`config.mk`:
```
export PLATFORM = asap7
export DESIGN_NAME = mc_control_fsm_flat
export DESIGN_NICKNAME = d
export VERILOG_FILES = /design/src/rtl/mc_control_fsm_if.sv /design/src/rtl/mc_control_fsm.sv /design/src/flat_wrapper.sv
export SDC_FILE = /design/constraint.sdc
export NUM_CORES = 1
export LEC_CHECK = 0
export CAP_MARGIN = 20
export CORE_MARGIN = 2
export CORE_UTILIZATION = 56
export CORNER = TC
export CTS_BUF_LIST = BUFx16f_ASAP7_75t_R
export DETAILED_ROUTE_END_ITERATION = 10
export DONT_BUFFER_PORTS = 1
export PLACE_DENSITY = 0.84
export SETUP_SLACK_MARGIN = 40.0
export SLEW_MARGIN = 20
export SYNTH_ARGS = -nofsm -noshare
export SYNTH_HDL_FRONTEND = slang
export SYNTH_SLANG_ARGS = --single-unit
```
`constraint.sdc`:
```
# times in ps, capacitances in fF
create_clock -name clk -period 325 [get_ports clk]
set_clock_uncertainty 15 [all_clocks]
set_input_delay 65 -clock clk [delete_from_list [all_inputs] [get_ports clk]]
set_output_delay 65 -clock clk [all_outputs]
set_load 2 [all_outputs]
```
`src/rtl/mc_control_fsm_if.sv`:
```
// mc_control_fsm_if: decode inputs and datapath control outputs of the multicycle control unit
interface mc_control_fsm_if;
   logic [6:0] op;
   logic [2:0] f3;
   logic       f7;
   logic       zero;
   logic       memReady;
   logic       pcWrite;
   logic       adrSrc;
   logic       memWrite;
   logic       irWrite;
   logic [1:0] resSrc;
   logic [2:0] ALUControl;
   logic [1:0] aluSrcA;
   logic [1:0] aluSrcB;
   logic [1:0] inmSrc;
   logic       regWrite;
   logic       illegal;
   logic [3:0] state;
   modport master (
      output op, f3, f7, zero, memReady,
      input  pcWrite, adrSrc, memWrite, irWrite, resSrc, ALUControl,
             aluSrcA, aluSrcB, inmSrc, regWrite, illegal, state
   );
   modport slave (
      input  op, f3, f7, zero, memReady,
      output pcWrite, adrSrc, memWrite, irWrite, resSrc, ALUControl,
             aluSrcA, aluSrcB, inmSrc, regWrite, illegal, state
   );
endinterface

```
`src/rtl/mc_control_fsm.sv`:
```
// mc_control_fsm: multicycle RV32 subset control unit (lw/sw/R/I/beq/bne/jal)
module mc_control_fsm (
   input logic         clk,
   input logic         reset,
   mc_control_fsm_if.slave bus
);
   typedef enum logic [3:0] {
      FETCH, DECODE, MEMADR, MEMREAD, MEMWB, MEMWRITE,
      EXECR, EXECI, ALUWB, BRANCH, JAL
   } state_t;
   localparam logic [6:0] OP_LW = 7'b0000011;
   localparam logic [6:0] OP_SW = 7'b0100011;
   localparam logic [6:0] OP_R  = 7'b0110011;
   localparam logic [6:0] OP_I  = 7'b0010011;
   localparam logic [6:0] OP_BR = 7'b1100011;
   localparam logic [6:0] OP_J  = 7'b1101111;
   state_t     st, nx;
   logic       pc_w, adr, mem_w, ir_w, reg_w, ill, ill_f;
   logic [1:0] res, sa, sb;
   logic [2:0] alu, alu_f;
   always_ff @(posedge clk or posedge reset)
      if (reset) st <= FETCH;
      else st <= nx;
   assign alu_f = bus.f3 == 3'b000 ? ((bus.op[5] & bus.f7) ? 3'b001 : 3'b000) :
                  bus.f3 == 3'b100 ? 3'b100 :
                  bus.f3 == 3'b010 ? 3'b101 :
                  bus.f3 == 3'b110 ? 3'b011 :
                  bus.f3 == 3'b111 ? 3'b010 : 3'b000;
   assign ill_f = bus.f3[0] & ~(bus.f3[2] & bus.f3[1]);
   always_comb begin
      nx    = FETCH;
      pc_w  = 1'b0;
      adr   = 1'b0;
      mem_w = 1'b0;
      ir_w  = 1'b0;
      reg_w = 1'b0;
      ill   = 1'b0;
      res   = 2'b00;
      alu   = 3'b000;
      sa    = 2'b00;
      sb    = 2'b00;
      case (st)
         FETCH: begin
            sb   = 2'b10;
            res  = 2'b10;
            ir_w = bus.memReady;
            pc_w = bus.memReady;
            nx   = bus.memReady ? DECODE : FETCH;
         end
         DECODE: begin
            sa  = 2'b01;
            sb  = 2'b01;
            nx  = (bus.op == OP_LW || bus.op == OP_SW) ? MEMADR :
                  bus.op == OP_R  ? EXECR :
                  bus.op == OP_I  ? EXECI :
                  bus.op == OP_BR ? BRANCH :
                  bus.op == OP_J  ? JAL : FETCH;
            ill = nx == FETCH;
         end
         MEMADR: begin
            sa = 2'b10;
            sb = 2'b01;
            nx = bus.op[5] ? MEMWRITE : MEMREAD;
         end
         MEMREAD: begin
            adr = 1'b1;
            nx  = bus.memReady ? MEMWB : MEMREAD;
         end
         MEMWB: begin
            res   = 2'b01;
            reg_w = 1'b1;
         end
         MEMWRITE: begin
            adr   = 1'b1;
            mem_w = bus.memReady;
            nx    = bus.memReady ? FETCH : MEMWRITE;
         end
         EXECR: begin
            sa  = 2'b10;
            alu = alu_f;
            ill = ill_f;
            nx  = ALUWB;
         end
         EXECI: begin
            sa  = 2'b10;
            sb  = 2'b01;
            alu = alu_f;
            ill = ill_f;
            nx  = ALUWB;
         end
         ALUWB: reg_w = 1'b1;
         BRANCH: begin
            sa   = 2'b10;
            alu  = 3'b001;
            pc_w = bus.zero ^ bus.f3[0];
         end
         JAL: begin
            sa   = 2'b01;
            sb   = 2'b10;
            pc_w = 1'b1;
            nx   = ALUWB;
         end
         default: nx = FETCH;
      endcase
   end
   // reset kills every strobe combinationally so an in-flight write never lands
   assign bus.pcWrite    = pc_w & ~reset;
   assign bus.irWrite    = ir_w & ~reset;
   assign bus.memWrite   = mem_w & ~reset;
   assign bus.regWrite   = reg_w & ~reset;
   assign bus.illegal    = ill & ~reset;
   assign bus.adrSrc     = adr;
   assign bus.resSrc     = res;
   assign bus.ALUControl = alu;
   assign bus.aluSrcA    = sa;
   assign bus.aluSrcB    = sb;
   assign bus.inmSrc     = bus.op == OP_SW ? 2'b01 :
                           bus.op == OP_BR ? 2'b10 :
                           bus.op == OP_J  ? 2'b11 : 2'b00;
   assign bus.state      = st;
endmodule

```
`src/flat_wrapper.sv`:
```
// flat-port wrapper written by rule: the top's interface ports become plain ports
module mc_control_fsm_flat 
  (clk, reset, bus_op, bus_f3, bus_f7, bus_zero, bus_memReady, bus_pcWrite, bus_adrSrc, bus_memWrite, bus_irWrite, bus_resSrc, bus_ALUControl, bus_aluSrcA, bus_aluSrcB, bus_inmSrc, bus_regWrite, bus_illegal, bus_state);
  mc_control_fsm_if bus_i ();
  input logic clk;
  input logic reset;
  input wire logic [$bits(bus_i.op)-1:0] bus_op;
  input wire logic [$bits(bus_i.f3)-1:0] bus_f3;
  input wire logic [$bits(bus_i.f7)-1:0] bus_f7;
  input wire logic [$bits(bus_i.zero)-1:0] bus_zero;
  input wire logic [$bits(bus_i.memReady)-1:0] bus_memReady;
  output wire logic [$bits(bus_i.pcWrite)-1:0] bus_pcWrite;
  output wire logic [$bits(bus_i.adrSrc)-1:0] bus_adrSrc;
  output wire logic [$bits(bus_i.memWrite)-1:0] bus_memWrite;
  output wire logic [$bits(bus_i.irWrite)-1:0] bus_irWrite;
  output wire logic [$bits(bus_i.resSrc)-1:0] bus_resSrc;
  output wire logic [$bits(bus_i.ALUControl)-1:0] bus_ALUControl;
  output wire logic [$bits(bus_i.aluSrcA)-1:0] bus_aluSrcA;
  output wire logic [$bits(bus_i.aluSrcB)-1:0] bus_aluSrcB;
  output wire logic [$bits(bus_i.inmSrc)-1:0] bus_inmSrc;
  output wire logic [$bits(bus_i.regWrite)-1:0] bus_regWrite;
  output wire logic [$bits(bus_i.illegal)-1:0] bus_illegal;
  output wire logic [$bits(bus_i.state)-1:0] bus_state;
  assign bus_i.op = bus_op;
  assign bus_i.f3 = bus_f3;
  assign bus_i.f7 = bus_f7;
  assign bus_i.zero = bus_zero;
  assign bus_i.memReady = bus_memReady;
  assign bus_pcWrite = bus_i.pcWrite;
  assign bus_adrSrc = bus_i.adrSrc;
  assign bus_memWrite = bus_i.memWrite;
  assign bus_irWrite = bus_i.irWrite;
  assign bus_resSrc = bus_i.resSrc;
  assign bus_ALUControl = bus_i.ALUControl;
  assign bus_aluSrcA = bus_i.aluSrcA;
  assign bus_aluSrcB = bus_i.aluSrcB;
  assign bus_inmSrc = bus_i.inmSrc;
  assign bus_regWrite = bus_i.regWrite;
  assign bus_illegal = bus_i.illegal;
  assign bus_state = bus_i.state;
  mc_control_fsm u_core (.clk(clk), .reset(reset), .bus(bus_i));
endmodule
```
==> impl_metrics.prom, run 1 <==
# TYPE chip_impl_metric gauge
chip_impl_metric{name="drc",unit=""} 0
chip_impl_metric{name="num_antenna_cells",unit=""} 0
chip_impl_metric{name="m4_wirelength",unit="µm"} 61
chip_impl_metric{name="postSynthRegisterBits",unit=""} 4
chip_impl_metric{name="count_of_buffer_and_inverter_cells_on_the_critical_path",unit=""} 2
chip_impl_info{name="criticalPathCategory",value="reg -> out"} 1
chip_impl_metric{name="p_leak",unit="µW"} 0.01665
chip_impl_metric{name="overflow",unit=""} 0
chip_impl_metric{name="report.final.slew_viol_count",unit=""} 0
chip_impl_info{name="rsz0062_at_grt",value="yes"} 1
chip_impl_metric{name="post_synth_instance_area",unit="µm²"} 9.973
chip_impl_metric{name="syn_avg_cell_area",unit="µm²"} 0.1173
chip_impl_metric{name="report.final.hold_viol_count",unit=""} 0
chip_impl_metric{name="floorplan.io_pins",unit=""} 36
chip_impl_metric{name="drtIter0Drc",unit=""} 29
chip_impl_info{name="clk_root_buffer_cell",value="BUFx16f_ASAP7_75t_R"} 1
chip_impl_metric{name="clkLatencyLatePin",unit="ps"} 33
chip_impl_info{name="min-delay-path-class",value="in -> async"} 1
chip_impl_metric{name="critical_path_peak_fanout",unit=""} 6
chip_impl_metric{name="global_route_usage_over_all_layers",unit="%"} 5.224
chip_impl_metric{name="numClockSinks",unit=""} 4
chip_impl_metric{name="placementRows",unit=""} 15
chip_impl_metric{name="route.m3.wl",unit="µm"} 164
chip_impl_metric{name="clock_tree.htree_level_count",unit=""} 1
chip_impl_metric{name="crit_arrival",unit="ps"} 223
chip_impl_metric{name="grt_start_max_net_pins",unit=""} 10
chip_impl_metric{name="worst-endpoint-required",unit="ps"} 245
chip_impl_metric{name="gpl.final_weighted_congestion",unit=""} 0.5234
chip_impl_metric{name="slew_at_the_pin_with_the_worst_max_slew_slack",unit="ps"} 38.42
chip_impl_metric{name="die_w",unit="µm"} 8.220
chip_impl_metric{name="power.density_cell_area",unit="nW/µm²"} 8722
chip_impl_metric{name="layout-drive-gt1-share",unit="%"} 63.30
chip_impl_metric{name="detail_route.wl_per_cell",unit="µm"} 2.547
chip_impl_info{name="outcome",value="finished, final reports clean"} 1
chip_impl_metric{name="fillers",unit=""} 70
chip_impl_metric{name="post_synth_inst_count",unit=""} 85
chip_impl_info{name="tritoncts",value="done"} 1
chip_impl_metric{name="synth_seq_area_share",unit="%"} 15.20
chip_impl_metric{name="synth_cell_types",unit=""} 29
chip_impl_metric{name="drt-vias-per-instance",unit=""} 7.072
chip_impl_info{name="cell_with_the_biggest_individual_delay_on_the_critical_path",value="DFFASRHQNx1_ASAP7_75t_R"} 1
chip_impl_metric{name="vias_in_the_first_global_route",unit=""} 862
chip_impl_info{name="timing.critical_path.to_type",value="output port"} 1
chip_impl_metric{name="cpPeakStageDelay",unit="ps"} 53
chip_impl_metric{name="ys.warnings.count",unit=""} 1
chip_impl_metric{name="detailedRoute.firstPassIterationCount",unit=""} 2
chip_impl_metric{name="cap_viol_max_count",unit=""} 0
chip_impl_metric{name="fp.dieArea",unit="µm²"} 67.57
chip_impl_metric{name="cts.path.max_buffers",unit=""} 2
chip_impl_metric{name="ir_drop",unit="V"} 0.004707
chip_impl_metric{name="period_needed",unit="ps"} 303.0
chip_impl_metric{name="wirelength_m2",unit="µm"} 113
chip_impl_metric{name="fmax",unit="MHz"} 3301
chip_impl_metric{name="initial_utilization",unit="%"} 59.22
chip_impl_metric{name="timing.slew.headroom",unit="%"} 87.99
chip_impl_info{name="cpLargestDelayFamily",value="compound AO/OA/AOI/OAI gates"} 1
chip_impl_metric{name="routed-via-count",unit=""} 983
chip_impl_metric{name="final_min_period_over_clock_period",unit="%"} 93.22
chip_impl_metric{name="clk_pin_slew_worst_paths",unit="ps"} 7
chip_impl_metric{name="area_delta_synth_final",unit="%"} 43.71
chip_impl_info{name="cp_cell_sequence",value="BUFx3 > INVx2 > AND3x4 > OA211x2 > AO21x2"} 1
chip_impl_metric{name="setup_slack_after_placement",unit="ps"} 37.14
chip_impl_metric{name="wirelength",unit="µm"} 354
chip_impl_metric{name="final.setup.tns",unit="ps"} 0
chip_impl_info{name="worst_setup_path_start_kind",value="flop"} 1
chip_impl_metric{name="antenna_left",unit=""} 0
chip_impl_metric{name="fin_nets",unit=""} 126
chip_impl_metric{name="core_area",unit="µm²"} 16.84
chip_impl_metric{name="largest_reg_flops",unit=""} 4
chip_impl_metric{name="cts-buffers-inserted",unit=""} 3
chip_impl_metric{name="report.final.setup_viol",unit=""} 0
chip_impl_metric{name="port-buffer-count",unit=""} 0
chip_impl_metric{name="grt_pass1_wl",unit="µm"} 452
chip_impl_metric{name="place_hpwl",unit="µm"} 203.8
chip_impl_metric{name="die_y",unit="µm"} 8.220
chip_impl_metric{name="final_critical_path_setup_slack",unit="ps"} 22.04
metrics by stage:
stage | instances | total power, µW | utilization [%] | area (µm²) | hold WS (ps)
4_1_cts | 135 | 121.8 | 80.52 | 13.56 | 3.765
3_3_place_gp | 118 | 41.08 | 63.03 | 10.61 | 38.55
5_1_grt | 139 | 127.5 | 85.11 | 14.33 | 5.312
6_report | 139 | 125.0 | 85.11 | 14.33 | 5.745
3_5_place_dp | 118 | 41.24 | 63.03 | 10.61 | 38.67
2_1_floorplan | 88 | 40.82 | - | 10.10 | 36.11
cells in the mapped netlist (all sizes together):
cell / count / share of area (%)
AND2: 11 / 10
AND3: 18 / 17
AND4: 3 / 3.2
AND5: 1 / 2.9
AO21: 9 / 8.5
AO221: 1 / 1.6
AO32: 3 / 3.5
AO33: 1 / 1.5
BUF: 4 / 7.2
DFFASRHQN: 4 / 15
INV: 10 / 7.2
NAND2: 2 / 1.8
NOR2: 4 / 3.5
OA21: 5 / 5.1
OA211: 3 / 3.5
OR2: 1 / 0.88
TIEHI: 1 / 0.44
XNOR2: 1 / 1.8
XOR2: 3 / 4.8
cell usage in the layout, fill, tap and decap left out, types with 2 or more instances in the layout:
cell	count
OA21x2_ASAP7_75t_R	5
NOR2x1_ASAP7_75t_R	4
BUFx3_ASAP7_75t_R	13
INVx2_ASAP7_75t_R	3
OA211x2_ASAP7_75t_R	3
INVx1_ASAP7_75t_R	5
AND3x4_ASAP7_75t_R	6
XOR2x2_ASAP7_75t_R	3
TIEHIx1_ASAP7_75t_R	4
AND3x1_ASAP7_75t_R	10
AO32x1_ASAP7_75t_R	3
AND2x2_ASAP7_75t_R	8
AND4x1_ASAP7_75t_R	2
AO21x2_ASAP7_75t_R	4
AO21x1_ASAP7_75t_R	5
DFFASRHQNx1_ASAP7_75t_R	4
AND3x2_ASAP7_75t_R	2
BUFx16f_ASAP7_75t_R	3
BUFx6f_ASAP7_75t_R	8
AND2x4_ASAP7_75t_R	3
NAND2x1_ASAP7_75t_R	2
power breakdown:
part	internal [µW]	leakage [µW]	switching (µW)
Sequential	10.2	0.000599	0.436
Clock	63.4	0.00153	11.3
Combinational	20.7	0.0145	18.9
Total	94.3	0.0167	30.7
final timing paths:
path                                     start  slack (ps)                   to  cells past startpoint
max in group asynchronous                reset         278  u_core.bus.state[2]                      1
max                        u_core.bus.state[2]          22    bus_ALUControl[0]                      5
min reg2reg                u_core.bus.state[3]         101  u_core.bus.state[1]                      3
min in group clk                  bus_memReady          38  u_core.bus.state[1]                      2
max reg2reg                u_core.bus.state[2]          87  u_core.bus.state[2]                      6
min                                      reset           6  u_core.bus.state[0]                      1
area by class of cell:
cell class | instances | area [µm²] | area share, %
multi-input cells | 66 | 7.684 | 53.61
repair buffers | 21 | 2.304 | 16.07
flip-flops and latches | 4 | 1.516 | 10.58
clock buffers | 3 | 0.9623 | 6.714
well taps | 30 | 0.8748 | 6.104
inverters | 10 | 0.7290 | 5.086
tie cells | 4 | 0.1750 | 1.221
repair inverters | 1 | 0.08748 | 0.6104
layer usage:
metal | vias to the layer above | GRT usage [%] | part of all wire (%)
M4 | 13 | 3.748 | 17
M5 | 0 | 2.021 | 4.0
M3 | 112 | 10.50 | 46
M7 | - | 0 | 0
M6 | 0 | 0 | 0
M2 | 513 | 9.301 | 32
M1 | 345 | - | -
logic make-up after synthesis:
family / share of synthesized area [%]
AO/OA/AOI/OAI: 23.68
XOR/XNOR: 6.579
buffers and inverters: 14.33
flip-flops: 15.20
other: 0.4386
AND/OR/NAND/NOR: 39.77
repair_timing:
action | 4_1_cts | 5_1_grt
setup buffers | 13 | 4
hold buffers | 0 | 0
pin swaps | 3 | 9
resized for setup | 11 | 11
setup endpoints to repair | 14 | 12
gates cloned | 1 | 0
No activity file was read; power rests on OpenSTA's default activity.
==> run 2, diff against run 1 <==
--- a/config.mk
+++ b/config.mk
@@ -12,7 +12,7 @@
 export CTS_BUF_LIST = BUFx16f_ASAP7_75t_R
 export DETAILED_ROUTE_END_ITERATION = 10
 export DONT_BUFFER_PORTS = 1
-export PLACE_DENSITY = 0.84
+export PLACE_DENSITY = 0.85
 export SETUP_SLACK_MARGIN = 40.0
 export SLEW_MARGIN = 20
 export SYNTH_ARGS = -nofsm -noshare
==> run 2 against run 1 <==
Net effect: critical path depth unchanged; power down 0.77%; highest routed layer unchanged; via count down 5.0%; sequential share of layout area up 0.59 points; non-clock buffer count down 3; combinational power down 2%; die area unchanged; design area down 5.3%; first-iteration DRC count unchanged; clock power about the same; hold slack worse by 0.49 ps; utilization down 4.5 points.
==> impl_metrics.prom, run 2 (synthesis results as in run 1) <==
# TYPE chip_impl_metric gauge
chip_impl_info{name="outcome",value="finished, final reports clean"} 1
chip_impl_metric{name="final.setup.tns",unit="ps"} 0
chip_impl_metric{name="final_min_period_over_clock_period",unit="%"} 91.42
chip_impl_metric{name="cts-buffers-inserted",unit=""} 3
chip_impl_metric{name="report.final.hold_viol_count",unit=""} 0
chip_impl_metric{name="fmax",unit="MHz"} 3366
chip_impl_metric{name="placementRows",unit=""} 15
chip_impl_metric{name="initial_utilization",unit="%"} 59.22
chip_impl_metric{name="detailedRoute.firstPassIterationCount",unit=""} 3
chip_impl_info{name="rsz0062_at_grt",value="yes"} 1
chip_impl_metric{name="p_leak",unit="µW"} 0.01478
chip_impl_metric{name="fin_nets",unit=""} 124
chip_impl_metric{name="ir_drop",unit="V"} 0.004666
chip_impl_info{name="layout.cells.most_common",value="AND3x1_ASAP7_75t_R"} 1
chip_impl_metric{name="numClockSinks",unit=""} 4
chip_impl_info{name="timing.critical_path.to_type",value="output port"} 1
chip_impl_metric{name="die_y",unit="µm"} 8.220
chip_impl_metric{name="post-route-util",unit="%"} 80.61
chip_impl_metric{name="drc",unit=""} 0
chip_impl_metric{name="timing.slew.headroom",unit="%"} 88.42
chip_impl_metric{name="area_delta_synth_final",unit="%"} 36.11
chip_impl_metric{name="wirelength",unit="µm"} 302
chip_impl_metric{name="largest_reg_flops",unit=""} 4
chip_impl_metric{name="global_route_usage_over_all_layers",unit="%"} 5.100
chip_impl_metric{name="reg2reg_slack",unit="ps"} 90
chip_impl_metric{name="power.density_cell_area",unit="nW/µm²"} 9138
chip_impl_info{name="cp_cell_sequence",value="BUFx6f > BUFx4f > XOR2x2 > NOR2x1 > OA21x2"} 1
chip_impl_metric{name="report.final.setup_viol",unit=""} 0
chip_impl_metric{name="num_antenna_cells",unit=""} 0
chip_impl_metric{name="place_hpwl",unit="µm"} 217.8
chip_impl_metric{name="period_needed",unit="ps"} 297.1
chip_impl_metric{name="drt-vias-per-instance",unit=""} 6.818
chip_impl_info{name="min-delay-path-class",value="in -> async"} 1
chip_impl_info{name="cpLargestDelayFamily",value="flip-flops"} 1
chip_impl_metric{name="detail_route.wl_per_cell",unit="µm"} 2.204
chip_impl_metric{name="overflow",unit=""} 0
chip_impl_info{name="tritoncts",value="done"} 1
chip_impl_metric{name="crit_arrival",unit="ps"} 217
chip_impl_metric{name="antenna_left",unit=""} 0
chip_impl_metric{name="clkLatencyLatePin",unit="ps"} 33
chip_impl_metric{name="core_area",unit="µm²"} 16.84
chip_impl_metric{name="routed-via-count",unit=""} 934
chip_impl_metric{name="fp.dieArea",unit="µm²"} 67.57
chip_impl_metric{name="timing.hold.ws",unit="ps"} 5.260
chip_impl_metric{name="report.final.slew_viol_count",unit=""} 0
chip_impl_metric{name="gpl.final_weighted_congestion",unit=""} 0.5408
chip_impl_metric{name="worst-r2r-cell-count",unit=""} 6
chip_impl_metric{name="worst-endpoint-required",unit="ps"} 245
chip_impl_metric{name="count_of_buffer_and_inverter_cells_on_the_critical_path",unit=""} 2
chip_impl_metric{name="vias_in_the_first_global_route",unit=""} 858
chip_impl_metric{name="critical_path_peak_fanout",unit=""} 7
chip_impl_metric{name="cap_viol_max_count",unit=""} 0
chip_impl_info{name="clk_root_buffer_cell",value="BUFx16f_ASAP7_75t_R"} 1
chip_impl_metric{name="grt_pass1_wl",unit="µm"} 438
chip_impl_metric{name="drtIter0Drc",unit=""} 29
chip_impl_metric{name="cts.path.max_buffers",unit=""} 2
chip_impl_metric{name="floorplan.io_pins",unit=""} 36
chip_impl_metric{name="layout-drive-gt1-share",unit="%"} 59.81
chip_impl_metric{name="die_w",unit="µm"} 8.220
chip_impl_metric{name="clk_pin_slew_worst_paths",unit="ps"} 7
chip_impl_metric{name="cpPeakStageDelay",unit="ps"} 58
chip_impl_info{name="worst_setup_path_start_kind",value="flop"} 1
chip_impl_metric{name="slew_at_the_pin_with_the_worst_max_slew_slack",unit="ps"} 37.07
chip_impl_metric{name="clock_tree.htree_level_count",unit=""} 1
chip_impl_metric{name="grt_start_max_net_pins",unit=""} 10
chip_impl_info{name="layout.cells.most_common_list",value="13 x AND3x1_ASAP7_75t_R, 12 x BUFx3_ASAP7_75t_R, 10 x AND2x2_ASAP7_75t_R"} 1
chip_impl_info{name="criticalPathCategory",value="reg -> out"} 1
chip_impl_info{name="regToRegEndpoint",value="u_core.bus.state[2]"} 1
chip_impl_metric{name="power.total",unit="µW"} 124.0
chip_impl_info{name="rr_startpoint",value="u_core.bus.state[2]"} 1
chip_impl_metric{name="port-buffer-count",unit=""} 0
chip_impl_info{name="cell_with_the_biggest_individual_delay_on_the_critical_path",value="DFFASRHQNx1_ASAP7_75t_R"} 1
## run 2: cell types whose count changed in the layout (fill, tap and decap cells not counted), sizes merged
cell / before / now
BUF: 24 / 21
INV: 11 / 12
## run 2: power by group
group / switching (µW) / internal, µW
combinational: 18.3 / 20.4
clock: 11.2 / 63.4
sequential: 0.426 / 10.2
## run 2: layout make-up
type | instances | area, µm²
inverters | 10 | 0.7582
well taps | 30 | 0.8748
multi-input cells | 66 | 7.217
clock buffers | 3 | 0.9623
repair buffers | 18 | 1.895
tie cells | 4 | 0.1750
fillers | 70 | 3.266
flip-flops and latches | 4 | 1.516
repair inverters | 2 | 0.1750
## run 2: metal layers
layer,wire [µm],up-vias,track usage [%]
M1,-,342,-
M5,15,0,2.021
M6,0,0,0
M4,57,13,3.748
M7,0,-,0
M3,134,86,10.23
M2,95,493,8.991
## run 2: timing repair
action                     in CTS  in global routing
hold buffers                    0                  0
setup buffers                   9                  4
setup endpoints to repair      13                  9
pin swaps                       3                  3
hold endpoints to repair        0                  0
gates resized for setup         8                  4
cloned                          1                  1
## run 2: how the worst max path moves through the flow
stage / start / end / slack [ps] / cells after the start
floorplan: u_core.bus.state[1] / bus_illegal / 62 / 5
global placement: u_core.bus.state[1] / bus_aluSrcB[0] / 42 / 4
detailed placement: u_core.bus.state[1] / bus_aluSrcB[0] / 40 / 4
CTS: u_core.bus.state[1] / bus_ALUControl[0] / 31 / 5
global route: u_core.bus.state[1] / bus_aluSrcB[0] / 25 / 5
finish: u_core.bus.state[1] / bus_aluSrcB[0] / 28 / 5
## run 2: stage by stage
step / cells / worst slack (ps) / instance area (µm²)
detailed placement: 119 / 40.09 / 10.70
CTS: 132 / 30.67 / 12.98
floorplan: 88 / 61.77 / 10.10
global route: 137 / 24.50 / 13.57
finish: 137 / 27.90 / 13.57
global placement: 119 / 42.27 / 10.70
## run 2: worst register-to-register path, stage delays in order (launching register included)
cell                     delay, ps
DFFASRHQNx1_ASAP7_75t_R         56
BUFx6f_ASAP7_75t_R              23
BUFx3_ASAP7_75t_R               19
AND4x2_ASAP7_75t_R              36
BUFx3_ASAP7_75t_R               21
AO33x2_ASAP7_75t_R              30
AO21x2_ASAP7_75t_R              17
==> run 3, diff against run 2 <==
--- a/config.mk
+++ b/config.mk
@@ -7,12 +7,12 @@
 export LEC_CHECK = 0
 export CAP_MARGIN = 20
 export CORE_MARGIN = 2
-export CORE_UTILIZATION = 56
+export CORE_UTILIZATION = 60
 export CORNER = TC
-export CTS_BUF_LIST = BUFx16f_ASAP7_75t_R
+export CTS_BUF_LIST = BUFx4_ASAP7_75t_R BUFx8_ASAP7_75t_R BUFx16f_ASAP7_75t_R
 export DETAILED_ROUTE_END_ITERATION = 10
 export DONT_BUFFER_PORTS = 1
-export PLACE_DENSITY = 0.85
+export PLACE_DENSITY = 0.89
 export SETUP_SLACK_MARGIN = 40.0
 export SLEW_MARGIN = 20
 export SYNTH_ARGS = -nofsm -noshare
==> run 3 against run 2 <==
Net effect: maximum frequency down 6.5%; sequential share of layout area up 0.41 points; count of clock-buffer cells in the layout unchanged; critical path depth down 2; sequential cell count unchanged; register-to-register slack worse by 8 ps; combinational power down 4%; largest cell class unchanged.
==> impl_metrics.prom, run 3 (synthesis results as in run 1) <==
# TYPE chip_impl_metric gauge
chip_impl_info{name="min-delay-path-class",value="in -> async"} 1
chip_impl_metric{name="grt_start_max_net_pins",unit=""} 10
chip_impl_info{name="layout.cells.most_common_list",value="13 x BUFx3_ASAP7_75t_R, 11 x AND3x1_ASAP7_75t_R, 9 x AND2x2_ASAP7_75t_R"} 1
chip_impl_metric{name="fmax",unit="MHz"} 3148
chip_impl_metric{name="finalInstanceArea",unit="µm²"} 13.09
chip_impl_metric{name="report.final.hold_viol_count",unit=""} 0
chip_impl_metric{name="critical_path_peak_fanout",unit=""} 6
chip_impl_metric{name="p_leak",unit="µW"} 0.01431
chip_impl_metric{name="cap_viol_max_count",unit=""} 0
chip_impl_metric{name="clkLatencyLatePin",unit="ps"} 45
chip_impl_metric{name="detail_route.wl_per_cell",unit="µm"} 2.207
chip_impl_info{name="layout.cells.most_common",value="BUFx3_ASAP7_75t_R"} 1
chip_impl_metric{name="numClockSinks",unit=""} 4
chip_impl_metric{name="cts-buffers-inserted",unit=""} 3
chip_impl_metric{name="grt_pass1_wl",unit="µm"} 452
chip_impl_metric{name="floorplan.io_pins",unit=""} 36
chip_impl_metric{name="worst-endpoint-required",unit="ps"} 245
chip_impl_metric{name="placementRows",unit=""} 14
chip_impl_metric{name="fillers",unit=""} 64
chip_impl_metric{name="core_area",unit="µm²"} 15.10
chip_impl_metric{name="detailedRoute.firstPassIterationCount",unit=""} 4
chip_impl_metric{name="place_hpwl",unit="µm"} 217.4
chip_impl_metric{name="timing.slew.headroom",unit="%"} 80.44
chip_impl_metric{name="area_delta_synth_final",unit="%"} 31.28
chip_impl_metric{name="final_min_period_over_clock_period",unit="%"} 97.75
chip_impl_metric{name="drtIter0Drc",unit=""} 22
chip_impl_metric{name="routed-via-count",unit=""} 930
chip_impl_metric{name="cts.path.max_buffers",unit=""} 2
chip_impl_info{name="tritoncts",value="done"} 1
chip_impl_metric{name="crit_arrival",unit="ps"} 238
chip_impl_metric{name="vias_in_the_first_global_route",unit=""} 867
chip_impl_metric{name="port-buffer-count",unit=""} 0
chip_impl_metric{name="wirelength",unit="µm"} 298
chip_impl_metric{name="largest_reg_flops",unit=""} 4
chip_impl_info{name="rsz0062_at_grt",value="yes"} 1
chip_impl_metric{name="slew_at_the_pin_with_the_worst_max_slew_slack",unit="ps"} 62.58
chip_impl_metric{name="m4_wirelength",unit="µm"} 52
chip_impl_metric{name="antenna_left",unit=""} 0
chip_impl_info{name="worst_setup_path_start_kind",value="flop"} 1
chip_impl_metric{name="num_antenna_cells",unit=""} 0
chip_impl_metric{name="layout-drive-gt1-share",unit="%"} 62.62
chip_impl_metric{name="report.final.setup_viol",unit=""} 0
chip_impl_metric{name="gpl.final_weighted_congestion",unit=""} 0.5480
chip_impl_metric{name="global_route_usage_over_all_layers",unit="%"} 5.435
chip_impl_metric{name="die_y",unit="µm"} 8.076
chip_impl_info{name="outcome",value="finished, final reports clean"} 1
chip_impl_metric{name="drc",unit=""} 0
chip_impl_metric{name="initial_utilization",unit="%"} 66.02
chip_impl_info{name="criticalPathCategory",value="reg -> out"} 1
chip_impl_metric{name="final.setup.tns",unit="ps"} 0
chip_impl_metric{name="period_needed",unit="ps"} 317.7
chip_impl_metric{name="ir_drop",unit="V"} 0.002238
chip_impl_metric{name="post-route-util",unit="%"} 86.68
chip_impl_metric{name="fp.dieArea",unit="µm²"} 65.22
chip_impl_info{name="timing.critical_path.to_type",value="output port"} 1
chip_impl_metric{name="clock_tree.htree_level_count",unit=""} 1
chip_impl_metric{name="clk_pin_slew_worst_paths",unit="ps"} 11
chip_impl_metric{name="dpl-instance-area",unit="µm²"} 10.64
chip_impl_metric{name="drt-vias-per-instance",unit=""} 6.889
chip_impl_metric{name="final_critical_path_setup_slack",unit="ps"} 7.306
chip_impl_metric{name="setup_slack_after_placement",unit="ps"} 40.98
chip_impl_metric{name="report.final.slew_viol_count",unit=""} 0
chip_impl_info{name="routed.top_layer",value="M5"} 1
chip_impl_info{name="clk_root_buffer_cell",value="BUFx4_ASAP7_75t_R"} 1
chip_impl_metric{name="power.density_cell_area",unit="nW/µm²"} 5399
chip_impl_metric{name="route.m3.wl",unit="µm"} 142
chip_impl_metric{name="wirelength_m2",unit="µm"} 88
chip_impl_metric{name="die_w",unit="µm"} 8.076
chip_impl_metric{name="overflow",unit=""} 0
chip_impl_metric{name="fin_nets",unit=""} 124
## run 3: through the flow
step           instances  total power, µW  hold WS, ps
2_1_floorplan         88            40.82        36.11
3_3_place_gp         117            41.41        38.73
3_5_place_dp         117            41.60        38.83
4_1_cts              133            68.78        10.94
5_1_grt              135            73.13        9.947
6_report             135            70.69        10.32
## run 3: final cells by class
cell class,count,area (µm²),share of cell area (%)
multi-input cells,66,7.523,57.46
repair buffers,19,1.939,14.81
flip-flops and latches,4,1.516,11.58
well taps,28,0.8165,6.236
inverters,10,0.7290,5.568
clock buffers,3,0.3062,2.339
tie cells,4,0.1750,1.336
repair inverters,1,0.08748,0.6682
## run 3: report_power, final
| part | total (µW) | internal [µW] | switching, µW |
|---|---|---|---|
| logic | 37.1 | 19.2 | 17.9 |
| registers | 10.6 | 10.1 | 0.466 |
| clock network | 23.1 | 16.4 | 6.69 |
## run 3: timing repair
action                                 4_1_cts  5_1_grt
hold buffers                                 1        0
setup buffers                               11        2
resized for setup                            8        6
endpoints found under the hold margin        4        0
cloned                                       1        0
pin swaps                                    6        9
setup endpoints to repair                   15       14
## run 3: worst paths after layout
check,startpoint,end,slack (ps),cells after the start
worst max register to register,u_core.bus.state[3],u_core.bus.state[2],83,5
min in group clk,bus_memReady,u_core.bus.state[1],23,2
max in group asynchronous,reset,u_core.bus.state[2],272,2
worst min-delay path,reset,u_core.bus.state[3],10,2
worst max-delay path,u_core.bus.state[3],bus_ALUControl[0],7,3
worst min register to register,u_core.bus.state[0],u_core.bus.state[1],96,4
## run 3: per-layer routing
metal  GRT usage, %  vias to the layer above
M7                0                        -
M6                0                        0
M5            2.633                        0
M4            4.582                       23
M3            10.64                       93
M2            8.910                      473
M1                -                      341
## run 3: worst max-delay path, cell delays in order, from the launching register on
cell,delay (ps)
DFFASRHQNx1_ASAP7_75t_R,81
AND3x4_ASAP7_75t_R,43
OA211x2_ASAP7_75t_R,37
AO21x2_ASAP7_75t_R,31
